**src/rtl/nw_pkg.sv**
```systemverilog
// nw_pkg: shared state encoding and phase constants for the Needleman-Wunsch fill sequencer
package nw_pkg;
    typedef enum logic [2:0] {IDLE, INIT_ROW, INIT_COL, FILL, DONE} state_t;
    localparam logic [1:0] PH_READ  = 2'd0;
    localparam logic [1:0] PH_CALC  = 2'd1;
    localparam logic [1:0] PH_WRITE = 2'd2;
endpackage

```
**src/rtl/nw_phase_counter.sv**
```systemverilog
// nw_phase_counter: mod-3 READ/CALC/WRITE counter; ports clk, rst (async low), en, clr (sync), phase, wrap (WRITE cycle with en)
module nw_phase_counter
    import nw_pkg::*;
(
    input  logic       clk,
    input  logic       rst,
    input  logic       en,
    input  logic       clr,
    output logic [1:0] phase,
    output logic       wrap
);
    assign wrap = en && phase == PH_WRITE;
    always_ff @(posedge clk or negedge rst) begin
        if (!rst)
            phase <= PH_READ;
        else if (clr)
            phase <= PH_READ;
        else if (en)
            phase <= wrap ? PH_READ : phase + 2'd1;
    end
endmodule

```
**src/rtl/nw_fill_controller.sv**
```systemverilog
// nw_fill_controller: sequences boundary init then row-major READ/CALC/WRITE fill; ports clk, rst (async low), start, stall -> busy, done, init_en, rd_en, calc_en, wr_en, row_idx, col_idx, phase
module nw_fill_controller
    import nw_pkg::*;
#(
    parameter int N_ROWS = 8,
    parameter int N_COLS = 8,
    parameter int IDX_W  = 4
) (
    input  logic             clk,
    input  logic             rst,
    input  logic             start,
    input  logic             stall,
    output logic             busy,
    output logic             done,
    output logic             init_en,
    output logic             rd_en,
    output logic             calc_en,
    output logic             wr_en,
    output logic [IDX_W-1:0] row_idx,
    output logic [IDX_W-1:0] col_idx,
    output logic [1:0]       phase
);
    localparam logic [IDX_W-1:0] LR  = IDX_W'(N_ROWS);
    localparam logic [IDX_W-1:0] LC  = IDX_W'(N_COLS);
    localparam logic [IDX_W-1:0] ONE = IDX_W'(1);

    state_t           state, state_n;
    logic [IDX_W-1:0] row_n, col_n;
    logic             fill_go, wrap;

    assign fill_go = state == FILL && !stall;

    nw_phase_counter u_phase (
        .clk  (clk),
        .rst  (rst),
        .en   (fill_go),
        .clr  (state != FILL),
        .phase(phase),
        .wrap (wrap)
    );

    always_ff @(posedge clk or negedge rst) begin
        if (!rst) begin
            state   <= IDLE;
            row_idx <= '0;
            col_idx <= '0;
        end else begin
            state   <= state_n;
            row_idx <= row_n;
            col_idx <= col_n;
        end
    end

    always_comb begin
        state_n = state;
        row_n   = row_idx;
        col_n   = col_idx;
        case (state)
            IDLE: if (start) begin
                state_n = INIT_ROW;
                row_n   = '0;
                col_n   = '0;
            end
            INIT_ROW: if (!stall) begin
                if (col_idx == LC) begin
                    state_n = INIT_COL;
                    row_n   = ONE;
                    col_n   = '0;
                end else
                    col_n = col_idx + ONE;
            end
            INIT_COL: if (!stall) begin
                if (row_idx == LR) begin
                    state_n = FILL;
                    row_n   = ONE;
                    col_n   = ONE;
                end else
                    row_n = row_idx + ONE;
            end
            FILL: if (wrap) begin
                if (col_idx < LC)
                    col_n = col_idx + ONE;
                else if (row_idx < LR) begin
                    row_n = row_idx + ONE;
                    col_n = ONE;
                end else
                    state_n = DONE;
            end
            DONE: begin
                state_n = IDLE;
                row_n   = '0;
                col_n   = '0;
            end
            default: state_n = IDLE;
        endcase
    end

    // Strobes decode the registered state; a stalled cycle issues nothing.
    always_comb begin
        busy    = state != IDLE;
        done    = state == DONE;
        init_en = (state == INIT_ROW || state == INIT_COL) && !stall;
        rd_en   = fill_go && phase == PH_READ;
        calc_en = fill_go && phase == PH_CALC;
        wr_en   = init_en || (fill_go && phase == PH_WRITE);
    end
endmodule

```
**config.mk**
```make
export PLATFORM = asap7
export DESIGN_NAME = nw_fill_controller
export DESIGN_NICKNAME = d
export VERILOG_FILES = /design/src/rtl/nw_pkg.sv /design/src/rtl/nw_phase_counter.sv /design/src/rtl/nw_fill_controller.sv
export SDC_FILE = /design/constraint.sdc
export NUM_CORES = 1
export LEC_CHECK = 0
export BUFFER_PORTS_ARGS = -buffer_cell BUFx2_ASAP7_75t_R
export CAP_MARGIN = 15
export CELL_PAD_IN_SITES_DETAIL_PLACEMENT = 1
export CELL_PAD_IN_SITES_GLOBAL_PLACEMENT = 1
export CORE_MARGIN = 2.5
export CORE_UTILIZATION = 40
export CORNER = WC
export CTS_BUF_LIST = BUFx8_ASAP7_75t_R
export DETAILED_ROUTE_END_ITERATION = 10
export HOLD_SLACK_MARGIN = 8.0
export PLACE_DENSITY = 0.85
export SLEW_MARGIN = 20
export SYNTH_ARGS = -nofsm -noshare
export SYNTH_HDL_FRONTEND = slang
export SYNTH_HIERARCHICAL = 1
export SYNTH_MINIMUM_KEEP_SIZE = 0
export SYNTH_SLANG_ARGS = --single-unit
```
**constraint.sdc**
```tcl
# times in ps, capacitances in fF
create_clock -name clk -period 820 [get_ports clk]
set_input_delay 41 -clock clk [delete_from_list [all_inputs] [get_ports clk]]
set_output_delay 41 -clock clk [all_outputs]
set_load 2 [all_outputs]
```
==> results.json, run 1 <==
{
  "path_class": "reg -> reg",
  "totalNegativeSetupSlack_ps": 0,
  "multi_input_area_um2": 8.84,
  "grt_max_degree": 19,
  "grt.overflow.total": 0,
  "synth_top_area_share_pct": 30.9,
  "wl_m3_um": 191,
  "insertion_delay_ps": 61,
  "fmax_mhz": 1620,
  "synth-compound-area-share_pct": 24.3,
  "dieArea_um2": 128,
  "io_buffer_count": 19,
  "cts_buffers": 3,
  "grt_pass1_vias": 1229,
  "crit_path_start_kind": "flop",
  "hold_buffers": 1,
  "clock_path_buffers": 2,
  "cts_sinks": 13,
  "drc_errors": 0,
  "seq_area_frac_synth_pct": 30.9,
  "rsz0062_at_grt": "no",
  "cts_root_buf": "BUFx8",
  "cp.arrival_ps": 649,
  "rr_endpoint": "col_idx[3]$_DFFE_PN0P_",
  "coreArea_um2": 37.2,
  "holdWs_ps": 8.35,
  "drive_gt1_share_pct": 33.8,
  "crit_fanout": 10,
  "fin_skew_ps": 2.21,
  "synth_area_um2": 16.0,
  "vias": 1270,
  "cts_setup_buffers": 0,
  "drtIter0Drc": 14,
  "rr_startpoint": "state[2]$_DFFE_PN0P_",
  "synth_xor_area_share_pct": 1.10,
  "die_y_um": 11.3,
  "synth.avg_cell_area_um2": 0.128,
  "fin_crit_ps": 618,
  "synth_top_area_cell": "DFFASRHQNx1",
  "io_pins": 20,
  "post-dp-hpwl_um": 293,
  "yosys-top-cells-count": "AND3x1 (13), DFFASRHQNx1 (13), INVx1 (13)",
  "dpl_cell_area_um2": 18.1,
  "finalHoldViolCount": 0,
  "yosysWarnings": 33,
  "seq_area_um2": 4.93,
  "leakagePower_nw": 198,
  "finalNetCount": 159,
  "synth_ff_type": "DFFASRHQNx1",
  "wl_per_cell_um": 1.89,
  "wl_um": 374,
  "vdd_drop_max_v": 0.00192,
  "slew_viol_final": 0,
  "power.density_nw_per_um2": 7230,
  "synth.area.top_cells": "DFFASRHQNx1 (31%), AND3x1 (7.1%), BUFx6f (4.6%), OA21x2 (4.5%), OAI21x1 (4.4%)",
  "rows": 22,
  "fill_cells": 273,
  "htreeDepth": 1,
  "ff2ff_path_depth": 9,
  "end_kind": "flop",
  "vias_per_cell": 6.41,
  "area_growth_pct": 17.5,
  "synth-simple-area-share_pct": 30.0,
  "start_util_pct": 42.9,
  "drt-pass1-iter-count": 2,
  "finalSetupViolCount": 0,
  "gp_congestion": 0.481,
  "dr_wl_m4_um": 33,
  "reg2reg_slack_ps": 202,
  "period_share_pct": 75.4,
  "drv_cap": 0,
  "synthAdderAreaFrac_pct": 0,
  "syn_inst": 125,
  "wl_m2_um": 136,
  "grt_first_pass_wirelength_um": 577,
  "synth_comb_area_leader": "simple AND/OR/NAND/NOR gates",
  "worst_pin_slew_ps": 223,
  "die_x_um": 11.3,
  "cp.required_ps": 851,
  "ant_nets": 0,
  "post_cts_resize_count": 0,
  "synth_cell_types": 33,
  "grtUsageTotal_pct": 3.49,
  "path_clk_slew_ps": 19,
  "ys_ff_latch": 13,
  "total_power_mw": 0.136,
  "status": "complete, no violations",
  "antenna_cells": 0,
  "tritoncts": "built",
  "fin_area_um2": 18.8,
  "maxSlewHeadroom_pct": 30.3,
  "async_flop_share_pct": 100,
  "holdCritPathClass": "in -> async"
}
worst max path at each step:
stage / from / end / slack, ps / depth (start not counted)
2_1_floorplan: state[2]$_DFFE_PN0P_ / col_idx[1]$_DFFE_PN0P_ / 304 / 11
3_3_place_gp: state[2]$_DFFE_PN0P_ / col_idx[1]$_DFFE_PN0P_ / 233 / 9
3_5_place_dp: state[2]$_DFFE_PN0P_ / col_idx[1]$_DFFE_PN0P_ / 212 / 9
4_1_cts: state[2]$_DFFE_PN0P_ / col_idx[3]$_DFFE_PN0P_ / 208 / 9
5_1_grt: state[2]$_DFFE_PN0P_ / col_idx[3]$_DFFE_PN0P_ / 186 / 9
6_report: state[2]$_DFFE_PN0P_ / col_idx[3]$_DFFE_PN0P_ / 202 / 9
where the power goes:
part	internal [mW]	switching [mW]
Clock	0.00988	0.00524
Sequential	0.0209	0.0105
Combinational	0.0397	0.0492
cell families after synthesis:
kind of cell | Yosys count
AND/OR/NAND/NOR | 50
other | 2
flip-flops | 13
XOR/XNOR | 1
buffers and inverters | 26
AO/OA/AOI/OAI | 33
cell usage in the layout (no fill, tap or decap), types with 2 or more instances in the layout:
master / count
BUFx2: 21
INVx1: 14
AND3x1: 13
DFFASRHQNx1: 13
TIEHIx1: 13
OR3x1: 7
NOR2x1: 7
OA21x2: 7
OR4x1: 6
OAI21x1: 6
AND4x1: 5
AND2x2: 4
OA211x2: 4
AO21x1: 4
INVx2: 3
OA22x2: 3
OAI22x1: 3
AOI21x1: 3
BUFx8: 3
NAND2x2: 2
NAND2x1: 2
flip-flops by register name (all words and copies together) (netlist names):
| register | count |
|---|---|
| col_idx | 4 |
| row_idx | 4 |
| state | 3 |
| u_phase/phase | 2 |
critical path: stages, from the launching register on:
cell and delay [ps]:
DFFASRHQNx1 152, INVx8 33, OR3x1 64, NOR2x1 62
AND3x1 49, OA21x2 31, OR4x1 60, OA21x2 41
NAND2x1 37, OA22x2 54
layer usage:
metal,vias up,part of all wire (%),track usage [%]
M7,-,0,0
M6,0,0,0
M5,0,3.5,1.01
M4,16,8.8,1.66
M3,64,51,7.37
M2,706,36,6.84
M1,484,-,-
stage by stage:
stage / util, % / std cells / worst slack, ps
floorplan: - / 136 / 304
global placement: 48.7 / 193 / 233
detailed placement: 48.7 / 193 / 212
CTS: 50.4 / 198 / 208
global route: 50.4 / 198 / 186
finish: 50.4 / 198 / 202
layout make-up:
class / count / share of cell area (%)
multi-input cells: 84 / 47.1
well taps: 44 / 6.84
tie cells: 13 / 3.03
clock inverters: 1 / 0.233
flip-flops and latches: 13 / 26.3
inverters: 19 / 5.59
repair buffers: 21 / 8.16
clock buffers: 3 / 2.80
No activity file was read; power rests on OpenSTA's default activity.
==> inputs of run 2 (changes only) <==
==> constraint.sdc (replaced) <==
# times in ps, capacitances in fF
create_clock -name clk -period 580 [get_ports clk]
set_input_delay 29 -clock clk [delete_from_list [all_inputs] [get_ports clk]]
set_output_delay 29 -clock clk [all_outputs]
set_load 2 [all_outputs]
==> results.json, run 2 (same netlist as run 1, synthesis figures left out) <==
{
  "status": "complete, no violations",
  "vias": 1293,
  "cp.required_ps": 611,
  "reg2reg_slack_ps": 59,
  "seq_area_um2": 4.93,
  "holdCritPathClass": "in -> async",
  "layout_commonest_cell": "BUFx2",
  "worst_pin_slew_ps": 116,
  "power.density_nw_per_um2": 10100,
  "crit_start": "state[2]$_DFFE_PN0P_",
  "crit_path_start_kind": "flop",
  "ff2ff_path_depth": 9,
  "io_pins": 20,
  "grt_pass1_vias": 1227,
  "area_growth_pct": 19.8,
  "finalNetCount": 164,
  "path_clk_slew_ps": 19,
  "top_regs": "col_idx (4), row_idx (4), state (3)",
  "total_power_mw": 0.193,
  "layout_common_cells": "BUFx2 (26), INVx1 (14), AND3x1 (13), DFFASRHQNx1 (13), TIEHIx1 (13)",
  "cts_buffers": 3,
  "maxSlewHeadroom_pct": 63.6,
  "cts_sinks": 13,
  "insertion_delay_ps": 61,
  "fmax_mhz": 1920,
  "drive_gt1_share_pct": 35.8,
  "post-dp-hpwl_um": 284,
  "fin_skew_ps": 2.28,
  "finalSetupViolCount": 0,
  "drtIter0Drc": 25,
  "ant_nets": 0,
  "antenna_cells": 0,
  "rr_endpoint": "col_idx[3]$_DFFE_PN0P_",
  "fill_cells": 291,
  "cp.arrival_ps": 552,
  "grt_max_degree": 18,
  "die_y_um": 11.3,
  "finalHoldViolCount": 0,
  "grt_first_pass_wirelength_um": 585,
  "period_share_pct": 89.8,
  "clock_path_buffers": 2,
  "setup.worst_path.end": "col_idx[3]$_DFFE_PN0P_",
  "post_cts_resize_count": 0,
  "tritoncts": "built",
  "multi_input_area_um2": 8.84,
  "drc_errors": 0,
  "slew_viol_final": 0,
  "rsz0062_at_grt": "no",
  "dieArea_um2": 128,
  "drv_cap": 0,
  "wl_um": 356,
  "io_buffer_count": 19,
  "drt-pass1-iter-count": 2,
  "totalNegativeSetupSlack_ps": 0,
  "wl_per_cell_um": 1.75,
  "path_class": "reg -> reg",
  "start_util_pct": 42.9,
  "crit_fanout": 10,
  "grtUsageTotal_pct": 3.50,
  "vdd_drop_max_v": 0.00221,
  "end_kind": "flop",
  "coreArea_um2": 37.2,
  "grt.overflow.total": 0,
  "cts_root_buf": "BUFx8",
  "fin_crit_ps": 521,
  "vias_per_cell": 6.37,
  "htreeDepth": 1,
  "gp_congestion": 0.495,
  "die_x_um": 11.3,
  "rows": 22,
  "leakagePower_nw": 204,
  "rr_startpoint": "state[2]$_DFFE_PN0P_"
}
==> run 2: changes by cell type in the layout (fill, tap and decap cells not counted) <==
cell | previous run | this run
BUFx2 | 21 | 26
==> run 2: what timing repair did <==
action	4_1_cts	5_1_grt
hold buffers	2	0
setup buffers	0	0
endpoints found under the hold margin	13	0
==> run 2: layout make-up <==
| class | instances | share of cell area, % |
|---|---|---|
| clock buffer | 3 | 2.74 |
| multi-input combinational | 84 | 46.2 |
| clock inverter | 1 | 0.229 |
| inverter | 19 | 5.49 |
| sequential | 13 | 25.8 |
| timing repair buffer | 26 | 9.91 |
| tie | 13 | 2.97 |
| tap | 44 | 6.71 |
==> run 2: per-layer routing <==
metal | global-route usage (%) | up-vias | routed length (um)
M7 | 0 | - | 0
M6 | 0 | 0 | 0
M5 | 1.21 | 0 | 13
M4 | 1.53 | 15 | 39
M3 | 6.93 | 79 | 176
M2 | 7.32 | 704 | 126
M1 | - | 495 | -
==> run 2: through the flow <==
stage	area, um^2	util [%]	std cells	worst slack, ps	hold slack (ps)
after detailed placement	18.4	49.5	197	65.4	45.5
after CTS	19.1	51.4	203	61.8	19.9
final	19.1	51.4	203	59.4	17.5
after global placement	18.4	49.5	197	76.3	44.6
after floorplan	16.4	-	136	63.9	0.752
after global routing	19.1	51.4	203	44.8	21.7
==> run 2: worst max-delay path, stage by stage, from the launching register on <==
cell and delay (ps):
DFFASRHQNx1 123, INVx8 27, OR3x1 36, NOR2x1 39, AND3x1 45, OA21x2 30, OR4x1 61, OA21x2 40
NAND2x1 38, OA22x2 49
==> run 2: worst min path at each step <==
stage          start                endpoint
2_1_floorplan    rst  col_idx[0]$_DFFE_PN0P_
3_3_place_gp     rst  row_idx[0]$_DFFE_PN0P_
3_5_place_dp     rst  row_idx[0]$_DFFE_PN0P_
4_1_cts          rst  row_idx[0]$_DFFE_PN0P_
5_1_grt          rst  row_idx[0]$_DFFE_PN0P_
6_report         rst  row_idx[0]$_DFFE_PN0P_
==> run 2: power breakdown <==
part / total (mW) / switching, mW / internal (mW)
Sequential: 0.0403 / 0.0107 / 0.0296
Clock: 0.0212 / 0.00728 / 0.0140
Combinational: 0.131 / 0.0730 / 0.0580
Total: 0.193 / 0.0909 / 0.102
==> inputs of run 3 (changes only) <==
--- a/config.mk
+++ b/config.mk
@@ -12,7 +12,7 @@
 export CORE_MARGIN = 2.5
 export CORE_UTILIZATION = 40
 export CORNER = WC
-export CTS_BUF_LIST = BUFx8_ASAP7_75t_R
+export CTS_BUF_LIST = BUFx4_ASAP7_75t_R
 export DETAILED_ROUTE_END_ITERATION = 10
 export HOLD_SLACK_MARGIN = 8.0
 export PLACE_DENSITY = 0.85
==> results.json, run 3 (same netlist as run 1, synthesis figures left out) <==
{
  "p_comb_share_pct": 69.8,
  "top_regs": "col_idx (4), row_idx (4), state (3)",
  "dieArea_um2": 128,
  "post_cts_resize_count": 0,
  "start_util_pct": 42.9,
  "cts_root_buf": "BUFx4",
  "gp_congestion": 0.495,
  "vdd_drop_max_v": 0.00238,
  "clockPowerShare_pct": 8.8,
  "path_class": "reg -> reg",
  "drtIter0Drc": 22,
  "drt-pass1-iter-count": 2,
  "htreeDepth": 1,
  "slew_viol_final": 0,
  "final_util_pct": 51.2,
  "wl_um": 350,
  "tritoncts": "built",
  "leakagePower_nw": 201,
  "maxSlewHeadroom_pct": 64.6,
  "coreArea_um2": 37.2,
  "insertion_delay_ps": 71,
  "ant_nets": 0,
  "intPower_mw": 0.0972,
  "path_clk_slew_ps": 27,
  "drc_errors": 0,
  "fin_skew_ps": 3.65,
  "grt_pass1_vias": 1231,
  "crit_path_start_kind": "flop",
  "p_seq_share_pct": 21.4,
  "fmax_mhz": 1940,
  "cts_buffers": 3,
  "finalHoldViolCount": 0,
  "p_sw_mw": 0.0904,
  "drv_cap": 0,
  "post-dp-hpwl_um": 284,
  "drive_gt1_share_pct": 36.9,
  "area_growth_pct": 19.3,
  "grt_max_degree": 18,
  "layout_commonest_cell": "BUFx2",
  "grt_first_pass_wirelength_um": 577,
  "wl_per_cell_um": 1.72,
  "rows": 22,
  "power.density_nw_per_um2": 9860,
  "grt.overflow.total": 0,
  "cts_sinks": 13,
  "die_y_um": 11.3,
  "finalSetupViolCount": 0,
  "cp.arrival_ps": 558,
  "io_pins": 20,
  "holdWs_ps": 28.3,
  "worst_pin_slew_ps": 113,
  "clock_path_buffers": 2,
  "totalNegativeSetupSlack_ps": 0,
  "io_buffer_count": 19,
  "status": "complete, no violations",
  "wl_m2_um": 123,
  "vias": 1271,
  "antenna_cells": 0,
  "vias_per_cell": 6.23,
  "total_power_mw": 0.188,
  "holdCritPathClass": "in -> async",
  "die_x_um": 11.3,
  "grtUsageTotal_pct": 3.48,
  "dr_wl_m4_um": 38,
  "rsz0062_at_grt": "no",
  "finalNetCount": 165,
  "swShare_pct": 48.1,
  "end_kind": "flop",
  "cp.required_ps": 622,
  "fill_cells": 293,
  "period_share_pct": 89.0,
  "fin_crit_ps": 516,
  "wl_m3_um": 173,
  "crit_fanout": 10,
  "layout_common_cells": "BUFx2 (27), INVx1 (13), AND3x1 (13), DFFASRHQNx1 (13), TIEHIx1 (13)"
}
-- run 3: worst paths after layout --
check                                  startpoint                      endpoint  slack (ps)  depth (start not counted)
max                          state[2]$_DFFE_PN0P_        col_idx[3]$_DFFE_PN0P_          64                          9
min                                           rst        row_idx[0]$_DFFE_PN0P_          28                          4
max reg2reg                  state[2]$_DFFE_PN0P_        col_idx[3]$_DFFE_PN0P_          64                          9
min reg2reg                row_idx[2]$_DFFE_PN0P_        row_idx[2]$_DFFE_PN0P_          94                          1
max in group asynchronous                     rst  u_phase/phase[1]$_DFFE_PN0P_         523                          4
min in group clk                            stall  u_phase/phase[1]$_DFFE_PN0P_          62                          4
-- run 3: stage by stage --
stage / instance area, um^2 / instances / worst slack (ps)
final: 19.0 / 204 / 63.9
after global routing: 19.0 / 204 / 45.2
after CTS: 19.0 / 204 / 63.9
after detailed placement: 18.4 / 197 / 65.4
after global placement: 18.4 / 197 / 76.3
after floorplan: 16.4 / 136 / 63.9
-- run 3: what timing repair did --
| item | 4_1_cts | 5_1_grt |
|---|---|---|
| setup buffers | 0 | 0 |
| hold buffers | 3 | 0 |
| endpoints found under the hold margin | 13 | 0 |
-- run 3: critical path, cell delays in order (launching register included) --
cell,delay [ps]
DFFASRHQNx1,126
INVx8,27
OR3x1,36
NOR2x1,38
AND3x1,44
OA21x2,30
OR4x1,58
OA21x2,39
NAND2x1,38
OA22x2,49
-- run 3: area by class of cell --
| cell class | count | area [um^2] | area share [%] |
|---|---|---|---|
| sequential | 13 | 4.93 | 25.9 |
| inverter | 19 | 1.05 | 5.51 |
| timing repair buffer | 27 | 1.97 | 10.3 |
| tap | 44 | 1.28 | 6.74 |
| multi-input combinational | 84 | 8.84 | 46.4 |
| tie | 13 | 0.569 | 2.99 |
| clock buffer | 4 | 0.408 | 2.14 |
-- run 3: per-layer routing --
layer / up-vias / share of wire [%] / GRT usage (%)
M7: - / 0 / 0
M6: 0 / 0 / 0
M5: 0 / 4.3 / 1.24
M4: 16 / 11 / 1.72
M3: 72 / 49 / 6.84
M2: 686 / 35 / 7.13
M1: 497 / - / -
-- run 3: power by group through the flow --
stage          clock network (mW)  logic [mW]  registers (mW)
2_1_floorplan                   0       0.121          0.0382
3_3_place_gp                    0       0.130          0.0404
3_5_place_dp                    0       0.131          0.0408
4_1_cts                    0.0169       0.132          0.0402
5_1_grt                    0.0177       0.138          0.0411
6_report                   0.0166       0.131          0.0402
